File: config.mk
export PLATFORM = ihp-sg13g2
export DESIGN_NAME = nto1_ddr_tx_framer_flat
export DESIGN_NICKNAME = d
export VERILOG_FILES = /design/src/rtl/nto1_ddr_tx_framer_if.sv /design/src/rtl/nto1_ddr_tx_framer.sv /design/src/flat_wrapper.sv
export SDC_FILE = /design/constraint.sdc
export NUM_CORES = 1
export LEC_CHECK = 0
export ABC_AREA = 0
export BUFFER_PORTS_ARGS = -buffer_cell sg13g2_buf_2
export CORE_MARGIN = 35
export CORE_UTILIZATION = 52
export DETAILED_ROUTE_END_ITERATION = 12
export PLACE_DENSITY = 0.77
export SLEW_MARGIN = 5
export SYNTH_ARGS = -nofsm -noshare
export SYNTH_HDL_FRONTEND = slang
export SYNTH_SLANG_ARGS = --single-unit
File: constraint.sdc
create_clock -name gclk -period 1 [get_ports gclk]
set_clock_uncertainty 0.1 [all_clocks]
set_input_delay 0.05 -clock gclk [delete_from_list [all_inputs] [get_ports gclk]]
set_output_delay 0.05 -clock gclk [all_outputs]
set_load 0.02 [all_outputs]
File: src/rtl/nto1_ddr_tx_framer_if.sv
// User-side and serializer-side signal bundle for the DDR transmit framer.
interface nto1_ddr_tx_framer_if #(
  parameter int unsigned S       = 8,
  parameter int unsigned D       = 4,
  parameter int unsigned FIFO_AW = 2
);

  logic [D*S-1:0]   in_data;
  logic             in_valid;
  logic             in_ready;
  logic             train_req;
  logic [D*S-1:0]   tx_data;
  logic             tx_data_vld;
  logic             training;
  logic [FIFO_AW:0] fifo_level;

  // Word source / observer side
  modport master (
    output in_data, in_valid, train_req,
    input  in_ready, tx_data, tx_data_vld, training, fifo_level
  );

  // Framer side
  modport slave (
    input  in_data, in_valid, train_req,
    output in_ready, tx_data, tx_data_vld, training, fifo_level
  );

endinterface

File: src/rtl/nto1_ddr_tx_framer.sv
// Word-level transmit framer ahead of the DDR LVDS serializers: small FIFO,
// training bursts for far-end bitslip alignment, idle fill when no user data.
module nto1_ddr_tx_framer #(
  parameter int unsigned   S           = 8,
  parameter int unsigned   D           = 4,
  parameter logic [S-1:0]  TRAIN_PAT   = 8'h3C,
  parameter int unsigned   TRAIN_WORDS = 64,
  parameter int unsigned   FIFO_AW     = 2
) (
  input  logic gclk,
  input  logic reset,
  nto1_ddr_tx_framer_if.slave bus
);

  localparam int unsigned   DS        = D * S - 1;
  localparam int unsigned   DEPTH     = 2 ** FIFO_AW;
  localparam int unsigned   LW        = FIFO_AW + 1;
  localparam int unsigned   CW        = (TRAIN_WORDS > 1) ? $clog2(TRAIN_WORDS) : 1;
  localparam logic [DS:0]   IDLE_WORD = {D{TRAIN_PAT}};
  localparam logic [CW-1:0] CNT_LOAD  = CW'(TRAIN_WORDS - 1);

  typedef enum logic {
    ST_TRAIN = 1'b0,
    ST_RUN   = 1'b1
  } state_t;

  state_t               r_state;
  state_t               w_next_state;
  logic [CW-1:0]        r_cnt;
  logic [CW-1:0]        w_next_cnt;
  logic                 w_pop;
  logic                 w_push;
  logic                 w_not_full;

  logic [DS:0]          r_mem [DEPTH];
  logic [FIFO_AW-1:0]   r_wr_ptr;
  logic [FIFO_AW-1:0]   r_rd_ptr;
  logic [LW-1:0]        r_level;
  logic [DS:0]          r_tx_data;
  logic                 r_tx_vld;
  logic                 r_training;

  // Accept only below full; pushes during reset are discarded
  assign w_not_full   = (r_level != LW'(DEPTH));
  assign bus.in_ready = reset | w_not_full;
  assign w_push       = bus.in_valid & w_not_full & ~reset;

  // State and training counter register
  always_ff @(posedge gclk) begin
    if (reset) begin
      r_state <= ST_TRAIN;
      r_cnt   <= CNT_LOAD;
    end else begin
      r_state <= w_next_state;
      r_cnt   <= w_next_cnt;
    end
  end

  // Next state, counter and pop decision; train_req overrides everything
  always_comb begin
    w_next_state = r_state;
    w_next_cnt   = r_cnt;
    w_pop        = 1'b0;
    if (bus.train_req) begin
      w_next_state = ST_TRAIN;
      w_next_cnt   = CNT_LOAD;
    end else begin
      case (r_state)
        ST_TRAIN: begin
          if (r_cnt == '0) begin
            w_next_state = ST_RUN;
          end else begin
            w_next_cnt = r_cnt - CW'(1);
          end
        end
        ST_RUN: begin
          w_pop = (r_level != '0);
        end
        default: begin
          w_next_state = ST_TRAIN;
          w_next_cnt   = CNT_LOAD;
        end
      endcase
    end
  end

  // FIFO storage; stale contents are harmless because pointers are flushed
  always_ff @(posedge gclk) begin
    if (w_push) begin
      r_mem[r_wr_ptr] <= bus.in_data;
    end
  end

  // FIFO pointers and occupancy
  always_ff @(posedge gclk) begin
    if (reset) begin
      r_wr_ptr <= '0;
      r_rd_ptr <= '0;
      r_level  <= '0;
    end else begin
      if (w_push) begin
        r_wr_ptr <= r_wr_ptr + FIFO_AW'(1);
      end
      if (w_pop) begin
        r_rd_ptr <= r_rd_ptr + FIFO_AW'(1);
      end
      case ({w_push, w_pop})
        2'b10:   r_level <= r_level + LW'(1);
        2'b01:   r_level <= r_level - LW'(1);
        default: r_level <= r_level;
      endcase
    end
  end

  // Registered output word: popped user data, otherwise training/idle pattern
  always_ff @(posedge gclk) begin
    if (reset) begin
      r_tx_data  <= IDLE_WORD;
      r_tx_vld   <= 1'b0;
      r_training <= 1'b1;
    end else begin
      if (w_pop) begin
        r_tx_data <= r_mem[r_rd_ptr];
        r_tx_vld  <= 1'b1;
      end else begin
        r_tx_data <= IDLE_WORD;
        r_tx_vld  <= 1'b0;
      end
      r_training <= (r_state == ST_TRAIN);
    end
  end

  assign bus.tx_data     = r_tx_data;
  assign bus.tx_data_vld = r_tx_vld;
  assign bus.training    = r_training;
  assign bus.fifo_level  = r_level;

endmodule
File: src/flat_wrapper.sv
// flat-port wrapper written by rule: the top's interface ports become plain ports
module nto1_ddr_tx_framer_flat 
#(
  parameter int unsigned   S           = 8,
  parameter int unsigned   D           = 4,
  parameter logic [S-1:0]  TRAIN_PAT   = 8'h3C,
  parameter int unsigned   TRAIN_WORDS = 64,
  parameter int unsigned   FIFO_AW     = 2
)
  (gclk, reset, bus_in_data, bus_in_valid, bus_train_req, bus_in_ready, bus_tx_data, bus_tx_data_vld, bus_training, bus_fifo_level);
  nto1_ddr_tx_framer_if #(.S(S), .D(D), .FIFO_AW(FIFO_AW)) bus_i ();
  input  logic gclk;
  input  logic reset;
  input wire logic [$bits(bus_i.in_data)-1:0] bus_in_data;
  input wire logic [$bits(bus_i.in_valid)-1:0] bus_in_valid;
  input wire logic [$bits(bus_i.train_req)-1:0] bus_train_req;
  output wire logic [$bits(bus_i.in_ready)-1:0] bus_in_ready;
  output wire logic [$bits(bus_i.tx_data)-1:0] bus_tx_data;
  output wire logic [$bits(bus_i.tx_data_vld)-1:0] bus_tx_data_vld;
  output wire logic [$bits(bus_i.training)-1:0] bus_training;
  output wire logic [$bits(bus_i.fifo_level)-1:0] bus_fifo_level;
  assign bus_i.in_data = bus_in_data;
  assign bus_i.in_valid = bus_in_valid;
  assign bus_i.train_req = bus_train_req;
  assign bus_in_ready = bus_i.in_ready;
  assign bus_tx_data = bus_i.tx_data;
  assign bus_tx_data_vld = bus_i.tx_data_vld;
  assign bus_training = bus_i.training;
  assign bus_fifo_level = bus_i.fifo_level;
  nto1_ddr_tx_framer #(.S(S), .D(D), .TRAIN_PAT(TRAIN_PAT), .TRAIN_WORDS(TRAIN_WORDS), .FIFO_AW(FIFO_AW)) u_core (.gclk(gclk), .reset(reset), .bus(bus_i));
endmodule
==> results of run 1 <==
## registers in the layout, indices dropped and copies added, names as in the netlist
signal	count
u_core.r_mem	128
u_core.r_state	1
u_core.bus.tx_data	32
u_core.r_wr_ptr	2
u_core.bus.training	1
u_core.bus.tx_data_vld	1
u_core.r_cnt	6
u_core.bus.fifo_level	3
u_core.r_rd_ptr	2
## worst paths after layout
path	slack, ns	to
setup / recovery	-0.18	u_core.r_mem[0][19]
hold / removal	0.04	u_core.r_wr_ptr[1]
hold reg to reg	0.21	u_core.r_mem[1][12]
setup reg to reg	-0.18	u_core.r_mem[0][19]
## worst max-delay path: cells and delay by family (launching register included)
kind	cells	cell delay [ns]
simple gates	2	0.25
mux	1	0.13
buf+inv	4	0.40
flops	1	0.19
## power by group
part | switching [µW] | total, µW | internal, µW
logic | 476 | 1610 | 1140
registers | 444 | 11400 | 11000
clock network | 2250 | 7040 | 4790
## logic make-up after synthesis
family | after synthesis | share of synthesized area, %
flops | 176 | 62.63
mux | 160 | 25.73
simple gates | 84 | 5.786
buf+inv | 35 | 4.257
compound gates | 12 | 0.9092
xor+xnor | 6 | 0.6327
other cells | 1 | 0.05272
## cell type report
| type | instances | area [µm²] |
|---|---|---|
| flip-flops and latches | 176 | 8633 |
| tie cells | 176 | 1277 |
| fillers | 920 | 6191 |
| clock inverters | 16 | 87.09 |
| multi-input cells | 262 | 4610 |
| inverters | 5 | 32.66 |
| repair buffers | 214 | 3422 |
| clock buffers | 49 | 1504 |
## repair_timing
item | 4_1_cts | 5_1_grt
gates resized for setup | 42 | 42
pin swaps | 8 | 10
setup buffers | 8 | 27
endpoints found under the setup margin | 154 | 138
hold endpoints to repair | 148 | 1
## metrics by stage
step	worst slack (ns)	util, %	TNS, ns
2_1_floorplan	-0.07736	-	-5.834
3_3_place_gp	-0.06042	63.05	-4.717
3_5_place_dp	-0.08370	63.05	-6.816
4_1_cts	-0.1106	73.33	-6.693
5_1_grt	-0.2646	75.97	-17.52
6_report	-0.1815	75.97	-13.49
## routing by layer
metal	track usage [%]	share of wire, %
Metal2	14.61	58
Metal5	0	0
Metal4	0	2.7
Metal3	8.988	39
## synth_stat cells, types with 2 or more instances
| cell | n |
|---|---|
| a21oi_1 | 3 |
| a21oi_2 | 2 |
| and2_1 | 19 |
| buf_1 | 5 |
| buf_2 | 4 |
| buf_8 | 20 |
| dfrbpq_1 | 176 |
| inv_1 | 5 |
| mux2_1 | 128 |
| mux4_1 | 32 |
| nand2_1 | 8 |
| nand2_2 | 4 |
| nand2b_1 | 20 |
| nand3_1 | 7 |
| nand3b_1 | 5 |
| nor2_1 | 6 |
| nor2_2 | 2 |
| nor3_1 | 4 |
| nor4_1 | 2 |
| o21ai_1 | 5 |
| or3_1 | 3 |
| xnor2_1 | 3 |
| xor2_1 | 3 |
==> results.toml, run 1 <==
[status]
status = "finished with violations"
violations = "fanout limit, setup timing"

[sta]
drv_fanout = 1
setup_viol = 159
final-hold-violation-count = 0
rsz0062_at_grt = "yes"
worst_slack_ns = -0.1815
holdWs_ns = 0.03676
layout_min_cycle_time_ns = 1.182
worstMarginPinSlew_ns = 0.2673
slew_headroom_pct = 89.34
clock.fmax_mhz = 846.4
slew_viol_final = 0
period_share_pct = 118.2

[global_route]
antenna_found_initial = 0
track_usage_pct = 5.761
grt_overflow = 0
grt_max_degree = 17
grt_pass1_vias = 5173
grt_pass1_wl_mm = 36.27

[die]
dieHeight_um = 232.7
core_area_um2 = 25760
num_io_pins = 74
floorplan.initialDensity_pct = 53.44
dieArea_um2 = 54150
fp-row-count = 42
num_tap_cells = 0
die_w_um = 232.7

[power_and_ir_drop]
ir_drop_mv = 21.20
power.leakage_uw = 0.5915
finalPower_uw = 20100
power_density_nw_per_um2 = 1027

[route]
metal3WireLength_mm = 9.968
totalWireLength_mm = 25.48
route.metal4.wl_um = 694
drt_iter0_drc = 169
route.layer.metal2.wl_mm = 14.82
wl_per_cell_um = 28.37
drc = 0
antenna_left = 0
viasPerCell = 5.413
first_pass_iters = 4
routed-via-count = 4861

[placement]
gp_congestion = 0.4927
placed_area_um2 = 16240
port_buffers = 73
dp.cells = 764
hpwl_mm = 16.86

[logic_synthesis]
synth-seq-area-share_pct = 62.63
synth_top_area_cell = "dfrbpq_1"
syn_area_um2 = 13770
synth.top_cells.by_area = "dfrbpq_1 (63%), mux2_1 (17%), mux4_1 (8.9%), buf_8 (3.4%), nand2b_1 (1.3%)"
ys.flop_type = "dfrbpq_1"
ys_types = 31
synth_top_area_share_pct = 62.63
ys_warn_count = 1
postSynthCellCount = 474
ys_ff_latch = 176
post_synth.cell_area_avg_um2 = 29.04

[critical_path]
cp-end-kind = "flip-flop"
rr_startpoint = "u_core.r_wr_ptr[1]"
startpoint_type = "flip-flop"
cp_max_fo = 6
slowest_stage = "dfrbpq_2"
critical_path.cell_chain = "buf_4 > nor3_2 > nand2_2 > buf_8 > buf_2 > buf_16 > mux2_1"
required_ns = 1.16
reg2reg_depth = 7
cp-startpoint = "u_core.r_wr_ptr[1]"
path_class = "reg -> reg"
cp.arrival_ns = 1.34
max_stage_delay_ns = 0.19

[layout]
n_antenna_cell = 0
mostFrequentLayoutCells = "tiehi (176), dfrbpq_1 (170), mux2_1 (128)"
design_area_um2 = 19570
instances_no_fill = 898
areaGrowthSynthToFinish_pct = 42.14
layout-drive-gt1-share_pct = 25.17
layout_commonest_cell = "tiehi"
final_nets = 920

[cts]
h-tree-depth = 5
cts_tree = "done"
clkTransAtPathRegs_ns = 0.03
cts_buffer_depth = 3
cts-root-buf = "buf_8"
cts_hold_buffers = 35
clkLatencyLatePin_ns = 0.39
cts_made_buffers = 49
cts_sinks = 176

[min_path]
min-delay-start = "bus_in_valid"
hold_depth = 7
hp-class = "in -> reg"

[run]
drv_cap = 0
(Power assumes the default switching activity.)
==> run 2, diff against run 1 <==
==> constraint.sdc (replaced) <==
create_clock -name gclk -period 1 [get_ports gclk]
set_clock_uncertainty 0.1 [all_clocks]
set_input_delay 0.2 -clock gclk [delete_from_list [all_inputs] [get_ports gclk]]
set_output_delay 0.2 -clock gclk [all_outputs]
set_load 0.02 [all_outputs]
==> run 2 against run 1 <==
The flow still finishes with violations (fanout limit, setup timing); sequential power barely moved; global-route usage rose by 0.19 points; die area unchanged; design area is 3.3% lower; largest cell class unchanged; critical path depth decreased by 3; clock-buffer cell count is the same; combinational power shrank 7%.
==> results.toml, run 2 (synthesis gave the netlist of run 1 again) <==
[die]
dieHeight_um = 232.7
dieArea_um2 = 54150
num_io_pins = 74
num_tap_cells = 0
fp-row-count = 42
floorplan.initialDensity_pct = 53.44
die_w_um = 232.7
core_area_um2 = 25760

[cts]
cts_tree = "done"
cts_made_buffers = 49
cts_sinks = 176
clkLatencyLatePin_ns = 0.38
clkTransAtPathRegs_ns = 0.03
cts_buffer_depth = 3
h-tree-depth = 5
cts-root-buf = "buf_8"

[global_route]
grt_overflow = 0
grt_pass1_wl_mm = 37.19
grt_max_degree = 17
antenna_found_initial = 0
track_usage_pct = 5.953
grt_pass1_vias = 5067

[layout]
areaGrowthSynthToFinish_pct = 37.41
final_nets = 891
n_antenna_cell = 0
layout-drive-gt1-share_pct = 23.48
layout_commonest_cell = "tiehi"
mostFrequentLayoutCells = "tiehi (176), dfrbpq_1 (166), mux2_1 (128)"
largest-register = "u_core.r_mem"
largest_register_ffs = 128
fillerInstances = 961

[route]
antenna_left = 0
viasPerCell = 5.357
routed-via-count = 4655
drc = 0
drt_iter0_drc = 162
wl_per_cell_um = 28.42
totalWireLength_mm = 24.70
first_pass_iters = 4

[power_and_ir_drop]
swShare_pct = 15.79
p_sw_uw = 3159
power_density_nw_per_um2 = 1058
seqPwrFrac_pct = 57.2
ir_drop_mv = 30.09
power.leakage_uw = 0.6160
p_comb_share_pct = 7.5
power_frac_clock_pct = 35.3
internal_power_uw = 16840

[run]
drv_cap = 0

[critical_path]
path_class = "reg -> out"
ff2ff_setup_slack_ns = -0.16
required_ns = 0.70
startpoint_type = "flip-flop"
cp.arrival_ns = 0.92
cp_max_fo = 3
cp-end-kind = "output pin"

[sta]
setup_viol = 165
final-hold-violation-count = 0
slew_viol_final = 0
layout_min_cycle_time_ns = 1.221
holdWs_ns = 0.09678
fin_setup_tns_ns = -19.19
clock.fmax_mhz = 819.0
drv_fanout = 1
worstMarginPinSlew_ns = 0.1804
slew_headroom_pct = 92.81
worst_slack_ns = -0.2210
rsz0062_at_grt = "yes"
period_share_pct = 122.1

[placement]
hpwl_mm = 17.74
gp_congestion = 0.4919
port_buffers = 73

[status]
violations = "fanout limit, setup timing"
status = "finished with violations"

[min_path]
hp-class = "in -> reg"
==> run 2: cell count changes in the layout (fill, tap and decap cells not counted), sizes merged <==
cell / delta
buf: -27
dlygate4sd3: -2
==> run 2: metal layers <==
| layer | vias to the layer above | track usage (%) | wire length (µm) |
|---|---|---|---|
| Metal1 | 2489 | - | - |
| Metal2 | 2085 | 15.39 | 14400 |
| Metal5 | - | 0 | 14 |
| Metal4 | 2 | 0 | 511 |
| Metal3 | 79 | 9.050 | 9773 |
==> run 2: layout make-up <==
type,count,area [µm²],share of cell area (%)
Inverter,5,29.03,0.1535
Timing Repair Buffer,185,2798,14.79
Clock inverter,16,87.09,0.4604
Multi-Input combinational cell,262,4580,24.21
Sequential cell,176,8640,45.68
Clock buffer,49,1504,7.952
Tie cell,176,1277,6.753
==> run 2: worst max-delay path: stages (launching register included) <==
cell,delay (ns)
dfrbpq_2,0.19
nor2_2,0.05
buf_1,0.07
nand3b_1,0.09
buf_2,0.13
==> run 2: timing repair <==
action / 4_1_cts / 5_1_grt
gates resized for setup: 33 / 51
endpoints found under the setup margin: 159 / 187
pin swaps: 2 / 9
endpoints found under the hold margin: 131 / 0
hold buffers: 33 / 0
setup buffers: 9 / 11
==> run 2: final timing paths <==
check                      startpoint                  end  depth (start not counted)
max          u_core.bus.fifo_level[1]         bus_in_ready                          4
min                     bus_train_req   u_core.r_rd_ptr[0]                          6
max reg2reg  u_core.bus.fifo_level[1]  u_core.r_mem[3][14]                          8
min reg2reg        u_core.r_mem[0][2]   u_core.r_mem[0][2]                          1
==> run 2: stage by stage <==
stage | total power, µW | utilization [%] | cell area, µm² | setup slack, ns | instances
floorplan | 12460 | - | 15160 | -0.1167 | 649
global placement | 12710 | 62.00 | 15970 | -0.2225 | 752
detailed placement | 12840 | 62.00 | 15970 | -0.2265 | 752
CTS | 20040 | 71.48 | 18410 | -0.2453 | 859
global route | 20630 | 73.44 | 18920 | -0.3082 | 869
finish | 20000 | 73.44 | 18920 | -0.2210 | 869
==> run 2: power groups by stage <==
stage                     clock network (µW)  logic [µW]  registers, µW
after floorplan                            0        1130          11300
after global placement                     0        1260          11500
after detailed placement                   0        1320          11500
after CTS                               7150        1440          11400
after global routing                    7480        1620          11500
final                                   7070        1500          11400
==> run 3, diff against run 2 <==
CORE_UTILIZATION = 55   (was 52)
PLACE_DENSITY = 0.78   (was 0.77)
clock period = 1.35 ns   (was 1 ns; I/O delays follow)
==> run 3 against run 2 <==
The flow finishes with violations (fanout limit); final cell count shrank 4.7%; combinational power shrank 32%; sequential power shrank 26%; core utilization shrank 1.3 points; clock power shrank 27%; clock-buffer cell count is the same; register-to-register slack gained 0.26 ns; design area shrank 6.7%; non-clock buffer count shrank 41; global-route usage is essentially flat; power shrank 27%; first-iteration DRC count grew 6.2%.
==> results.toml, run 3 (synthesis gave the netlist of run 1 again) <==
[cts]
clkTransAtPathRegs_ns = 0.03
cts_buffer_depth = 3
cts_made_buffers = 49
h-tree-depth = 5
cts_tree = "done"
cts-root-buf = "buf_8"
cts_sinks = 176
clkLatencyLatePin_ns = 0.37

[global_route]
grt_pass1_vias = 4958
track_usage_pct = 5.955
antenna_found_initial = 0
grt_overflow = 0
grt_max_degree = 17
grt_pass1_wl_mm = 35.27

[placement]
gp_congestion = 0.5135
hpwl_mm = 17.35
port_buffers = 73
placed_area_um2 = 15730
place_ws_ns = 0.03595
dp.cells = 742

[sta]
clock.fmax_mhz = 785.5
fin_setup_tns_ns = 0
rsz0062_at_grt = "no"
slew_headroom_pct = 88.79
drv_fanout = 1
slew_viol_final = 0
final-hold-violation-count = 0
worst_slack_ns = 0.07687
layout_min_cycle_time_ns = 1.273
period_share_pct = 94.31
setup_viol = 0
worstMarginPinSlew_ns = 0.2812

[layout]
design_area_um2 = 17650
instances_no_fill = 828
largest-register = "u_core.r_mem"
layout-drive-gt1-share_pct = 18.96
largest_register_ffs = 128
mostFrequentLayoutCells = "tiehi (176), dfrbpq_1 (174), mux2_1 (128)"
final_nets = 850
areaGrowthSynthToFinish_pct = 28.18
n_antenna_cell = 0
fillerInstances = 1003
layout_commonest_cell = "tiehi"
register_area_um2 = 8626
multi_input_area_um2 = 4551

[min_path]
worstHoldEndpoint = "u_core.r_mem[2][27]"
min-delay-start = "bus_in_data[27]"
hold_depth = 2
hp-class = "in -> reg"

[critical_path]
ff2ff_setup_slack_ns = 0.10
cp-startpoint = "u_core.bus.fifo_level[0]"
cp-end-kind = "output pin"
critical_path.cell_chain = "nor2_2 > nand3b_1 > buf_2"
startpoint_type = "flip-flop"
cp_max_fo = 7
cp_top_family = "simple AND/OR/NAND/NOR gates"
max_stage_delay_ns = 0.21
path_class = "reg -> out"
critPathBufInv = 1
reg2reg_depth = 5
required_ns = 0.98
rr_startpoint = "u_core.r_wr_ptr[1]"
r2r-end = "u_core.r_mem[2][2]"
slowest_stage = "dfrbpq_2"
cp.arrival_ns = 0.90

[die]
dieArea_um2 = 52080
num_tap_cells = 0
die_w_um = 228.2
dieHeight_um = 228.2
num_io_pins = 74
floorplan.initialDensity_pct = 56.25
core_area_um2 = 24470
fp-row-count = 41

[power_and_ir_drop]
finalPower_uw = 14690
power.leakage_uw = 0.5694
power_density_nw_per_um2 = 832.8
ir_drop_mv = 21.06

[route]
wl_per_cell_um = 27.77
first_pass_iters = 4
routed-via-count = 4456
drc = 0
viasPerCell = 5.382
totalWireLength_mm = 22.99
antenna_left = 0
drt_iter0_drc = 172

[run]
drv_cap = 0

[status]
violations = "fanout limit"
status = "finished with violations"
run 3: changes by cell type in the layout (fill, tap and decap cells not counted), moves of 2 or more:
cell | before | now
buf_8 | 82 | 41
dlygate4sd3_1 | 33 | 19
buf_2 | 71 | 83
dfrbpq_1 | 166 | 174
dfrbpq_2 | 10 | 2
buf_1 | 22 | 28
buf_16 | 21 | 17
and2_1 | 17 | 19
and2_2 | 2 | 0
nor3_1 | 2 | 4
nor3_2 | 2 | 0
run 3: per-layer routing:
layer / GRT usage (%) / vias to the layer above / part of all wire, % / routed length (µm)
Metal3: 9.177 / 47 / 42 / 9624
Metal1: - / 2399 / - / -
Metal4: 0 / 2 / 1.2 / 286
Metal5: 0 / - / 0.052 / 12
Metal2: 15.27 / 2008 / 57 / 13070
run 3: area by class of cell:
cell class	count	area share (%)
flip-flops and latches	176	48.88
multi-input cells	262	25.79
repair buffers	144	8.915
clock buffers	49	8.524
tie cells	176	7.239
clock inverters	16	0.4936
inverters	5	0.1542
run 3: metrics by stage:
step	hold WS, ns	utilization, %
2_1_floorplan	0.1887	-
3_3_place_gp	0.2021	64.25
3_5_place_dp	0.2084	64.25
4_1_cts	0.0002217	71.22
5_1_grt	0.001114	72.10
6_report	0.01680	72.10
run 3: how the worst max path moves through the flow:
stage / to / cells after the start
floorplan: u_core.r_mem[1][10] / 7
global placement: u_core.r_mem[3][13] / 8
detailed placement: u_core.r_mem[1][13] / 7
CTS: bus_in_ready / 3
global route: bus_in_ready / 3
finish: bus_in_ready / 3
run 3: power by group:
part / switching (µW) / internal (µW)
Sequential: 330 / 8150
Clock: 1640 / 3550
Combinational: 304 / 719
run 3: repair_timing:
action | in CTS | in global routing
resized for setup | 0 | 2
endpoints found under the hold margin | 8 | 23
setup buffers | 0 | 2
endpoints found under the setup margin | 0 | 35
hold buffers | 7 | 12
